==> src/rtl/led_pkg.sv <==
// Mode encodings and per-mode LED start patterns shared by the LED sequencer.
// Constants only; no latency, no flow control.
package led_pkg;

   typedef enum logic [1:0] {
      MODE_COUNT = 2'd0,
      MODE_SCAN  = 2'd1,
      MODE_BLINK = 2'd2,
      MODE_FILL  = 2'd3
   } mode_t;

   localparam logic [7:0] START_COUNT = 8'h00;
   localparam logic [7:0] START_SCAN  = 8'h01;
   localparam logic [7:0] START_BLINK = 8'h00;
   localparam logic [7:0] START_FILL  = 8'h00;

   function automatic logic [7:0] start_value(input mode_t m);
      logic [7:0] v;
      unique case (m)
         MODE_COUNT: v = START_COUNT;
         MODE_SCAN:  v = START_SCAN;
         MODE_BLINK: v = START_BLINK;
         MODE_FILL:  v = START_FILL;
      endcase
      return v;
   endfunction

endpackage

==> src/rtl/led_debounce.sv <==
// Two-flop synchroniser plus level debouncer for an asynchronous pushbutton.
// dout follows din 2+DEB_CYCLES cycles after din settles; no backpressure.
module led_debounce #(
   parameter int DEB_CYCLES = 1_000_000
) (
   input  logic CLK,
   input  logic RESETN,
   input  logic din,
   output logic dout
);

   localparam int CW = $clog2(DEB_CYCLES);

   logic          s1;
   logic          s2;
   logic [CW-1:0] cnt;

   // cnt measures how long s2 has disagreed with dout; any agreement restarts it
   always_ff @(posedge CLK or negedge RESETN) begin
      if (!RESETN) begin
         s1   <= 1'b0;
         s2   <= 1'b0;
         cnt  <= '0;
         dout <= 1'b0;
      end else begin
         s1 <= din;
         s2 <= s1;
         if (s2 == dout) begin
            cnt <= '0;
         end else if (cnt == CW'(DEB_CYCLES - 1)) begin
            dout <= s2;
            cnt  <= '0;
         end else begin
            cnt <= cnt + CW'(1);
         end
      end
   end

endmodule

==> src/rtl/led_sequencer.sv <==
// Prescaled LED pattern generator with four modes cycled by a debounced button.
// LD/MODE registered, one cycle after tick or debounced press; no backpressure.
module led_sequencer
   import led_pkg::*;
#(
   parameter int BASE_BIT   = 24,
   parameter int DEB_CYCLES = 1_000_000
) (
   input  logic       CLK,
   input  logic       RESETN,
   input  logic       BTNC,
   input  logic [1:0] SPEED,
   input  logic       PAUSE,
   output logic [7:0] LD,
   output logic [1:0] MODE
);

   logic [1:0]  rst_sync;
   logic        arst_n;
   logic        deb;
   logic        deb_q;
   logic        rise;
   logic [31:0] presc;
   logic [4:0]  tick_bit;
   logic [31:0] tick_mask;
   logic        tick;
   logic        scan_right;
   mode_t       mode;
   mode_t       next_mode;

   // assert asynchronously, release two edges after RESETN rises
   always_ff @(posedge CLK or negedge RESETN) begin
      if (!RESETN) rst_sync <= 2'b00;
      else         rst_sync <= {rst_sync[0], 1'b1};
   end
   assign arst_n = rst_sync[1];

   led_debounce #(.DEB_CYCLES(DEB_CYCLES)) u_debounce (
      .CLK    (CLK),
      .RESETN (arst_n),
      .din    (BTNC),
      .dout   (deb)
   );

   assign rise      = deb & ~deb_q;
   assign next_mode = mode_t'(mode + 2'd1);
   assign tick_bit  = 5'(BASE_BIT) - {3'b000, SPEED};
   assign tick_mask = 32'hFFFF_FFFF >> (5'd31 - tick_bit);
   assign tick      = (presc & tick_mask) == tick_mask;
   assign MODE      = mode;

   // a mode advance restarts the prescaler and swallows a coincident tick
   always_ff @(posedge CLK or negedge arst_n) begin
      if (!arst_n) begin
         presc      <= '0;
         mode       <= MODE_COUNT;
         LD         <= START_COUNT;
         scan_right <= 1'b0;
         deb_q      <= 1'b0;
      end else begin
         deb_q <= deb;
         if (rise) begin
            mode       <= next_mode;
            LD         <= start_value(next_mode);
            scan_right <= 1'b0;
            presc      <= '0;
         end else begin
            presc <= presc + 32'd1;
            if (tick && !PAUSE) begin
               unique case (mode)
                  MODE_COUNT: LD <= LD + 8'd1;
                  MODE_SCAN: begin
                     if (!scan_right) begin
                        if (LD == 8'h80) begin
                           scan_right <= 1'b1;
                           LD         <= 8'h40;
                        end else begin
                           LD <= LD << 1;
                        end
                     end else begin
                        if (LD == 8'h01) begin
                           scan_right <= 1'b0;
                           LD         <= 8'h02;
                        end else begin
                           LD <= LD >> 1;
                        end
                     end
                  end
                  MODE_BLINK: LD <= ~LD;
                  MODE_FILL:  LD <= (LD == 8'hFF) ? 8'h00 : {LD[6:0], 1'b1};
               endcase
            end
         end
      end
   end

endmodule

==> config.mk <==
export PLATFORM = asap7
export DESIGN_NAME = led_sequencer
export DESIGN_NICKNAME = d
export VERILOG_FILES = /design/src/rtl/led_pkg.sv /design/src/rtl/led_debounce.sv /design/src/rtl/led_sequencer.sv
export SDC_FILE = /design/constraint.sdc
export NUM_CORES = 1
export LEC_CHECK = 0
export BUFFER_PORTS_ARGS = -buffer_cell BUFx2_ASAP7_75t_R
export CAP_MARGIN = 40
export CORE_MARGIN = 3
export CORE_UTILIZATION = 25
export CORNER = TC
export CTS_BUF_LIST = BUFx2_ASAP7_75t_R BUFx4_ASAP7_75t_R BUFx8_ASAP7_75t_R
export DETAILED_ROUTE_END_ITERATION = 12
export PLACE_DENSITY = 0.51
export REMOVE_ABC_BUFFERS = 1
export SYNTH_ARGS = -nofsm -noshare
export SYNTH_HDL_FRONTEND = slang
export SYNTH_HIERARCHICAL = 1
export SYNTH_MINIMUM_KEEP_SIZE = 0
export SYNTH_SLANG_ARGS = --single-unit
==> constraint.sdc <==
# times in ps, capacitances in fF
create_clock -name CLK -period 985 [get_ports CLK]
set_clock_uncertainty 20 [all_clocks]
set_input_delay 98.5 -clock CLK [delete_from_list [all_inputs] [get_ports CLK]]
set_output_delay 98.5 -clock CLK [all_outputs]
set_load 1 [all_outputs]
**Word level (Yosys, flattened, before mapping)**

Cells that the tools add are included.
Widths: inputs -> output; s select.

- Register bits after elaboration: 69

- Add/subtract/negate cells: 6
- Equality and inequality tests: 12
- Shifts and indexed selects: 1
- Multiplexer cells: 17
- Bitwise gates (word level): 5
- Reduce and logical (&&, ||, !) cells: 9

Operator list:

| cell | count |
|---|---|
| $mux 20 | 2 |
| $mux 8 | 5 |
| $add 32x1->32 const B | 1 |
| $and 32x32->32 | 1 |
| $eq 32x32->1 | 1 |
| $mux 32 | 1 |
| $pmux 8 s4 | 1 |
| $shr 32x5->32 const A | 1 |
| $add 20x1->20 const B | 1 |
| $eq 20x20->1 const B | 1 |
| $eq 8x8->1 const B | 2 |
| $pmux 8 s2 | 1 |
| $add 8x1->8 const B | 1 |
| $eq 2x2->1 const B | 4 |
| $eq 8x1->1 const B | 1 |
| $not 8->8 | 1 |
| $mux 7 | 1 |
| $mux 1 | 6 |
| $sub 4x3->5 const A | 1 |
| $sub 5x5->5 const A | 1 |
| $eq 2x1->1 const B | 2 |
| $logic_not 2->1 | 2 |
| $reduce_and 2->1 | 2 |
| $reduce_bool 2->1 | 2 |
| other kinds (7) | 8 |

**Longest topological paths before layout**

Gate-level depths: netlist of the first run.

- Depth in word-level cells: 8
- Depth in mapped cells: 7
- Depth with buffers taken out: 5

**Modules after synthesis**

Netlist of the first run, hierarchy kept.

By module, submodules not included:

| module | times used | cells an instance | area each (µm²) | seq. area each (µm²) |
|---|---|---|---|---|
| led_sequencer | 1 | 220 | 33.490 | 14.784 |
| led_debounce | 1 | 110 | 17.219 | 8.719 |

**Worst setup path after synthesis of the first run**

OpenSTA, ideal clock, no wires.

- Kind: register to register
- From: reg presc[0]
- To: reg presc[14]
- Arrival: 315.8 ps
- Required time: 946.5 ps
- Path slack: 630.7 ps
- Cell stages (with the launch flop): 7
- Buffers on the path: 1
- Clock period less this slack: 354.3 ps
- Path through: DFFASRHQNx1 > OR5x1 > OR4x1 > BUFx6f > OR5x1 > XOR2x2 > AND2x4

- Longest elaborated chain between the ends: 2

Ends and longest elaborated chain:

| what | line | text |
|---|---|---|
| start: declaration | led_sequencer.sv:23 | `logic [31:0] presc;` |
| start signal: assignment | led_sequencer.sv:68 | `presc <= presc + 32'd1;` |
| $add 32x1->32 | led_sequencer.sv:68 |  |
| $mux 32 | led_sequencer.sv:62 | `if (rise) begin` |

No other way between the ends.
A chain may end at the register's enable or synchronous reset.

**Worst setup path in the final report of the first run**

- From: reg presc[0]
- To: reg LD[3]

- Longest elaborated chain between the ends: 4

Ends and longest elaborated chain:

| what | line | text |
|---|---|---|
| $and 32x32->32 | led_sequencer.sv:49 | `assign tick = (presc & tick_mask) == tick_mask;` |
| $eq 32x32->1 | led_sequencer.sv:49 |  |
| $logic_and 1x1->1 | led_sequencer.sv:69 | `if (tick && !PAUSE) begin` |
| $reduce_bool 2->1 (no line) | -- |  |
| end signal: assignment | led_sequencer.sv:64 | `LD <= start_value(next_mode);` |
| end signal: assignment | led_sequencer.sv:71 | `MODE_COUNT: LD <= LD + 8'd1;` |
| end signal: assignment | led_sequencer.sv:78 | `LD <= LD << 1;` |
| end: declaration | led_sequencer.sv:14 | `output logic [7:0] LD,` |

No other way between the ends.

==> metrics.txt, run 1 <==
status=completed; flip-flop and latch count after synthesis=62; RSZ-0062 raised after global routing=no; WL M3=443 um; min cycle time layout=roughly 380 ps; CTS root buf=BUFx4; Worst Max-Slew Pin Slew=just under 200 ps; overall routed net length=894 um; Initial Utilization=25.9%; final hold vios=0; Synth top area share=approximately 46%; leak pwr=a little over 40 nW; Cells after Synth=330; vias per cell=6.46; sequential fraction of the synthesis area=46.3%; Setup crit start kind=flip-flop; TritonCTS clock tree=done; Area after DPL=56.6 um2; dpl hpwl=632 um; CTS H-tree depth=3; Core ar.=196 um2; WL/cell=1.76 um; synth cell count leaders=DFFASRHQNx1 (62), INVx1 (25), OR3x1 (25); Antenna diodes=0; critical path data arrival time=403 ps; DR iter-0 viols=76; Clock Sink Count=62; worst r2r src=presc[0]; Clk Latency, worst-skew pair=63 ps; Synth area leader=DFFASRHQNx1; io pins=16; Async S/R FF share, synth=100%; Layout Area Growth over Synthesis=15.2%; nets@finish=408; top_reg_cell synth=DFFASRHQNx1; final slew viol count=0; first-pass GRT wire length=1.48 mm; largest net degree at the start of global routing=29; pwr dens=1920 mW/mm2; All-Layer GR Usage=2.73%; Worst Hold Class=in2reg; sequential cell area=23.5 um2; hold_sp=BTNC; via count=3287; DIE HEIGHT=about 20 um; grt total ovfl=0; full die area=just over 400 um2; Peak Freq=2610 MHz; M2 WL=365 um; multi-input logic area=24.5 um2; required time worst endpoint=1005 ps; WL M4=slightly above 60 um; Reg clk slew, reported paths=20 ps; WS Path Type=reg2reg; Filler Cell Count=893; total negative setup slack=0 ps; Final setup viols=0; CTS Buf Count=9; Post-DRT Antenna Nets=0; critical path startpoint=presc[0]; crit path max fanout=15; die span in x=20.2 um; synthesized area per cell=0.154 um2; DR pass1 iterations=4; CTS Buffer Depth=2; max_cap viols=0; DRC=0; final worst path period share=38.9%; Port-buffer cells=15; Peak VDD IR=624 uV; post-CTS setup buffers=0; routability cong.=0.514; fin area=just under 60 um2; post-synthesis instance area=50.7 um2; main area contributors after synthesis=DFFASRHQNx1 (46%), OAI21x1 (4.4%), OR3x1 (4.3%); Ys Warns=33; Critical Path End Type=flip-flop; Worst slew margin=39.9%; Unique masters post-synth=40; share of layout cells above drive strength 1=between 20% and 30%; count leader, synth=DFFASRHQNx1; via count of the first global-routing pass=2957; num rows=between 50 and 60
## final timing paths
path                            cells past startpoint  slack [ps]       endpoint
min in group asynchronous                           2          18    rst_sync[1]
worst min register to register                      1          24    rst_sync[1]
worst max register to register                      5         602          LD[3]
max in group asynchronous                           2         836        MODE[1]
worst max-delay path                                5         602          LD[3]
worst min-delay path                                1          17  u_debounce/s1
## metal layers
metal | track usage (%) | share of wire (%)
M7 | 0 | 0
M6 | 0 | 0
M5 | 0.977 | 2.5
M4 | 1.13 | 6.9
M3 | 5.14 | 50
M2 | 6.09 | 41
## layout make-up
cell class / instances / share of cell area, %
Timing Repair Buffer: 18 / 3.10
Sequential cell: 62 / 40.2
Clock buffer: 14 / 2.72
Multi-Input combinational cell: 223 / 41.9
Tie cell: 63 / 4.72
Inverter: 25 / 1.90
Clock inverter: 2 / 0.300
Tap cell: 102 / 5.09
## kinds of logic after synthesis
logic type	synth area share [%]
fa+ha+maj	0.259
other cells	0.173
compound gates	17.1
simple gates	26.2
buf+inv	5.20
xor+xnor	4.77
flops	46.3
## placed cells by master, fill, tap and decap left out, types with 3 or more instances in the layout
master and count:
AND2x2 17, AND3x1 24, AND3x2 7, AND4x1 3, AO21x1 3, AO31x2 4, AOI21x1 4, BUFx2 18
BUFx4 9, BUFx8 3, DFFASRHQNx1 62, INVx1 24, NAND2x1 23, NOR2x1 9, OA211x2 7, OA21x2 8
OA222x2 4, OAI21x1 19, OAI22x1 6, OR2x2 9, OR3x1 25, OR4x1 14, OR5x1 6, TIEHIx1 63
XNOR2x2 7, XOR2x2 7
## stage by stage
| stage | util (%) | hold WS [ps] | power, mW | cells | worst slack (ps) |
|---|---|---|---|---|---|
| 2_1_floorplan | - | 26.6 | 0.0549 | 373 | 625 |
| 3_3_place_gp | 28.6 | 26.9 | 0.0567 | 490 | 611 |
| 3_5_place_dp | 28.9 | 27.1 | 0.0575 | 492 | 606 |
| 4_1_cts | 29.8 | 0.129 | 0.114 | 508 | 599 |
| 5_1_grt | 29.9 | 10.8 | 0.117 | 509 | 589 |
| 6_report | 29.9 | 16.6 | 0.112 | 509 | 602 |
## flip-flops by register name, summed over array words and instances (netlist names)
register and count:
MODE 2, rst_sync 2, u_debounce/dout 1, LD 8, u_debounce/cnt 20, u_debounce/s1 1
deb_q 1, scan_right 1, presc 25, u_debounce/s2 1
## worst max-delay path, cell delays in order, from the launching register on
cell	delay, ps
DFFASRHQNx1	78
OR5x1	69
OR4x1	67
OR2x6	48
OR3x1	53
OAI22x1	23
## report_power, final
| part | switching, mW | internal, mW | leakage [nW] | total (mW) |
|---|---|---|---|---|
| sequential | 0.00164 | 0.0459 | 9.42 | 0.0475 |
| combinational | 0.00520 | 0.00345 | 28.7 | 0.00867 |
| clock | 0.0267 | 0.0294 | 2.13 | 0.0561 |
| total | 0.0335 | 0.0787 | 40.3 | 0.112 |
## repair_timing
| item | in CTS | in global routing |
|---|---|---|
| gates resized for setup | 0 | 0 |
| hold buffers | 0 | 1 |
| endpoints found under the hold margin | 0 | 2 |
Note: power is estimated with default switching activity, not from simulation.
==> run 2: changes to the inputs <==
- PLACE_DENSITY: 0.51 -> 0.53
- clock period: 985 -> 310 ps (I/O delays scaled with it)
==> run 2 against run 1 <==
Setup slack worse by 620 ps; total power rose to 3.0 times the previous value; core utilization is 2.2 points higher; flip-flop and latch count did not move; cell area grew 7.3%; non-clock buffer count rose by 54; sequential share of layout area is 2.7 points lower; via count grew 7.9%; highest routed layer unchanged; the run now ends with negative setup slack unresolved.
==> metrics.txt, run 2 (synthesized netlist as in run 1, its figures left out) <==
status=finished, violations left; Peak Freq=3070 MHz; post-route insts no fill=563; Worst slew margin=70.5%; Reg clk slew, reported paths=23 ps; share of layout cells above drive strength 1=36.4%; min cycle time layout=326 ps; overall routed net length=969 um; Setup crit start kind=flip-flop; Inst Count DP=535; max reg flops=25; Reg with most FFs=presc; critical path data arrival time=351 ps; Critical Path End Type=flip-flop; largest net degree at the start of global routing=27; worst reg2reg path depth=5; WHS=11.0 ps; Power, Total=~0.33 mW; via count of the first global-routing pass=3232; Antenna diodes=0; Initial Utilization=about 26%; full die area=410 um2; Layout Area Growth over Synthesis=23.5%; worst r2r src=presc[1]; WL/cell=1.72 um; commonest non-fill, non-tap cell in the layout=TIEHIx1; final slew viol count=0; Port-buffer cells=15; CP cell instances=OR5x1 > OR4x1 > OR5x1 > XOR2x2 > AND2x4; WL M4=60 um; Area after DPL=60.0 um2; Peak VDD IR=roughly 1600 uV; via count=3547; Worst Hold Class=in2async; M2 WL=410 um; r2r endpoint=presc[14]; max_cap viols=0; Post-DRT Antenna Nets=0; TritonCTS clock tree=done; CTS Buf Count=9; Worst Max-Slew Pin Slew=between 90 and 100 ps; fin area=62.6 um2; fin worst setup slack=-16.2 ps; Max stage delay on crit path=62 ps; slowest CP cell=DFFASRHQNx1; Top Family by Delay on Critical Path=simple AND/OR/NAND/NOR gates; CTS Buffer Depth=2; DRC=0; crit-path most repeated cell=OR5x1; nets@finish=462; final worst path period share=105%; first-pass GRT wire length=1.58 mm; Final setup viols=16; vias per cell=6.30; required time worst endpoint=335 ps; die span in x=around 20 um; Worst R2R Setup Slack=-16 ps; grt total ovfl=0; WL M3=between 400 and 500 um; dpl hpwl=around 720 um; All-Layer GR Usage=2.92%; DIE HEIGHT=about 20 um; CTS H-tree depth=3; CTS root buf=BUFx4; num rows=a little over 50; pwr dens=5330 mW/mm2; io pins=16; Core ar.=roughly 200 um2; final hold vios=0; routability cong.=about 0.55; biggest regs=presc x25, u_debounce/cnt x20, LD x8; DR pass1 iterations=4; Filler Cell Count=918; RSZ-0062 raised after global routing=yes; failing checks=negative setup slack; crit path max fanout=6; DR iter-0 viols=68; leak pwr=49.4 nW; buffer and inverter count on the worst path=0; commonest non-fill, non-tap cells in the layout=TIEHIx1 (63), DFFASRHQNx1 (62), BUFx3 (44); Clock Sink Count=62; WS Path Type=reg2reg; Clk Latency, worst-skew pair=63 ps
-- run 2: layout make-up --
class	instances	area, um2	area share [%]
inverters	25	1.11	1.77
clock buffers	10	0.991	1.58
multi-input cells	223	24.6	39.2
clock inverters	6	0.452	0.722
well taps	102	2.97	4.75
repair buffers	72	6.30	10.1
tie cells	63	2.76	4.40
flip-flops and latches	62	23.5	37.5
-- run 2: layer usage --
metal  GRT usage [%]  vias to the layer above  share of wire (%)
M1                 -                     1358                  -
M5             0.890                        0                2.4
M3              5.52                      127                 49
M4              1.14                       16                6.2
M2              6.66                     2046                 42
M6                 0                        0                  0
M7                 0                        -                  0
-- run 2: through the flow --
step           TNS (ps)  setup WS (ps)  utilization, %
6_report           -138          -16.2            32.0
5_1_grt            -316          -24.7            32.0
4_1_cts            -158          -17.4            32.1
3_5_place_dp       -201          -20.8            30.7
3_3_place_gp       -152          -17.8            30.7
2_1_floorplan      -677          -50.0               -
-- run 2: worst max-delay path by stage --
| stage | slack, ps | end | from | depth (start not counted) |
|---|---|---|---|---|
| final | -16 | presc[14] | presc[1] | 5 |
| after global routing | -25 | presc[14] | presc[1] | 5 |
| after CTS | -17 | presc[14] | presc[1] | 5 |
| after detailed placement | -21 | presc[14] | presc[1] | 5 |
| after global placement | -18 | presc[14] | presc[0] | 5 |
| after floorplan | -50 | LD[1] | presc[0] | 5 |
-- run 2: where the power goes --
group / leakage [nW] / total [mW] / internal (mW) / switching [mW]
clock: 1.63 / 0.153 / 0.0626 / 0.0907
combinational: 38.4 / 0.0321 / 0.0126 / 0.0194
sequential: 9.42 / 0.149 / 0.146 / 0.00296
total: 49.4 / 0.334 / 0.221 / 0.113
-- run 2: tightest hold or removal path, stage by stage --
cell   delay, ps
BUFx2         13
BUFx2         16
BUFx2         15
BUFx2         15
BUFx2         15
BUFx2         18
-- run 2: timing repair --
item	in CTS	in global routing
hold endpoints to repair	3	0
endpoints found under the setup margin	19	22
setup buffers	2	1
gates resized for setup	7	0
cloned	1	0
hold buffers	9	0
pin swaps	11	5
==> run 3: changes to the inputs <==
- GPL_TIMING_DRIVEN: default -> 0
- RECOVER_POWER: default -> 50
==> run 3 against run 2 <==
The run still ends with negative setup slack unresolved; clock power up 5%; setup slack worse by 13 ps; sequential share of layout area up 1.6 points; routed wire length down 2.6%; cell count down 5.3%; non-clock buffer count down 30; register-to-register slack worse by 13 ps; worst hold slack better by 2.3 ps; flip-flop and latch count unchanged; combinational power down 16%; die area unchanged; maximum frequency down 3.9%; largest cell class unchanged.
==> metrics.txt, run 3 (synthesized netlist as in run 1, its figures left out) <==
via count of the first global-routing pass=3170; dpl hpwl=around 640 um; Setup WS pre-CTS=-75.5 ps; share of layout cells above drive strength 1=approximately 32%; fin area=~60 um2; buffer and inverter count on the worst path=0; Reg with most FFs=presc; via count=3433; final slew viol count=0; Top Family by Delay on Critical Path=simple AND/OR/NAND/NOR gates; CTS Buffer Depth=2; status=finished, violations left; Core ar.=196 um2; die span in x=between 20 and 25 um; TritonCTS clock tree=done; biggest regs=presc x25, u_debounce/cnt x20, LD x8; Port-buffer cells=15; Post-DRT Antenna Nets=0; CTS Buf Count=9; fin worst setup slack=-29.3 ps; slowest CP cell=OR5x1; worst r2r src=presc[2]; Inst Count DP=around 500; min cycle time layout=339 ps; first-pass GRT wire length=between 1.5 and 2 mm; Antenna diodes=0; pwr dens=5630 mW/mm2; vias per cell=6.44; final worst path period share=109%; worst reg2reg path depth=5; Final Core Density=around 30%; Clk Latency, worst-skew pair=63 ps; Layout Area Growth over Synthesis=18.6%; Peak VDD IR=around 1700 uV; r2r endpoint=presc[14]; WS Path Type=reg2reg; largest net degree at the start of global routing=29; num rows=51; critical path data arrival time=approximately 370 ps; commonest non-fill, non-tap cells in the layout=TIEHIx1 (63), DFFASRHQNx1 (62), BUFx2 (26); required time worst endpoint=336 ps; M2 WL=391 um; failing checks=negative setup slack; WL/cell=1.77 um; post-route insts no fill=533; io pins=16; Critical Path End Type=flip-flop; commonest non-fill, non-tap cell in the layout=TIEHIx1; crit-path most repeated cell=OR5x1; overall routed net length=944 um; hold_sp=SPEED[0]; Top Metal Used=M5; Max stage delay on crit path=66 ps; Reg clk slew, reported paths=22 ps; Worst R2R Setup Slack=-29 ps; Setup crit start kind=flip-flop; crit path max fanout=6; routability cong.=about 0.52; Area after DPL=56.6 um2; CP cell instances=OR5x1 > OR4x2 > OR5x1 > XOR2x2 > AND2x4; DIE HEIGHT=20.2 um; Final setup viols=21; All-Layer GR Usage=2.86%; DR pass1 iterations=4; CTS H-tree depth=3; Worst Max-Slew Pin Slew=approximately 130 ps; Initial Utilization=25.9%; max_cap viols=0; Worst Hold Class=in2reg; RSZ-0062 raised after global routing=yes; DR iter-0 viols=110; WL M3=468 um; CTS root buf=BUFx4; Worst slew margin=59.6%; Hold Path Cell Cnt=5; Peak Freq=2950 MHz; final hold vios=0; Clock Sink Count=62; full die area=410 um2; nets@finish=432; max reg flops=25; WL M4=65 um; DRC=0; leak pwr=roughly 44 nW; Power, Total=0.339 mW; grt total ovfl=0; Worst Hold End=LD[5]
-- run 3: changes by cell type in the layout (fill, tap and decap cells not counted), sizes merged --
| cell | previous run | this run |
|---|---|---|
| BUF | 82 | 52 |
-- run 3: layout make-up --
class / instances / area [um2]
clock buffer: 10 / 1.09
clock inverter: 6 / 0.437
fill: 928 / 135
inverter: 25 / 1.09
multi-input combinational: 223 / 24.6
sequential: 62 / 23.5
tap: 102 / 2.97
tie: 63 / 2.76
timing repair buffer: 42 / 3.65
-- run 3: worst max path at each step --
| stage | start | end | cells past startpoint |
|---|---|---|---|
| after floorplan | presc[0] | LD[1] | 5 |
| after global placement | presc[0] | LD[2] | 5 |
| after detailed placement | presc[0] | LD[3] | 5 |
| after CTS | presc[1] | presc[14] | 5 |
| after global routing | presc[2] | LD[4] | 5 |
| final | presc[2] | presc[14] | 5 |
-- run 3: worst register-to-register path: stages, from the launching register on --
cell and delay [ps]:
DFFASRHQNx1 64, OR5x1 66, OR4x2 62, OR5x1 55, XOR2x2 40, AND2x4 18
-- run 3: timing repair --
item	CTS	global route
resized for setup	11	0
endpoints found under the hold margin	3	0
setup endpoints to repair	24	23
hold buffers	9	0
setup buffers	13	4
pin swaps	12	6
-- run 3: stage by stage --
| step | hold slack [ps] | setup TNS [ps] |
|---|---|---|
| 2_1_floorplan | -10.2 | -677 |
| 4_1_cts | 8.97 | -443 |
| 3_3_place_gp | 3.33 | -1149 |
| 5_1_grt | 9.92 | -549 |
| 6_report | 13.3 | -399 |
| 3_5_place_dp | 3.56 | -1148 |
-- run 3: per-layer routing --
layer,GRT usage (%),up-vias
M1,-,1298
M2,6.49,1987
M3,5.41,130
M4,1.18,18
M5,0.841,0
M6,0,0
M7,0,-
-- run 3: power breakdown --
group | switching [mW] | total [mW] | internal (mW)
Combinational | 0.0167 | 0.0270 | 0.0103
Clock | 0.0909 | 0.161 | 0.0702
Sequential | 0.00499 | 0.151 | 0.146
Total | 0.113 | 0.339 | 0.226
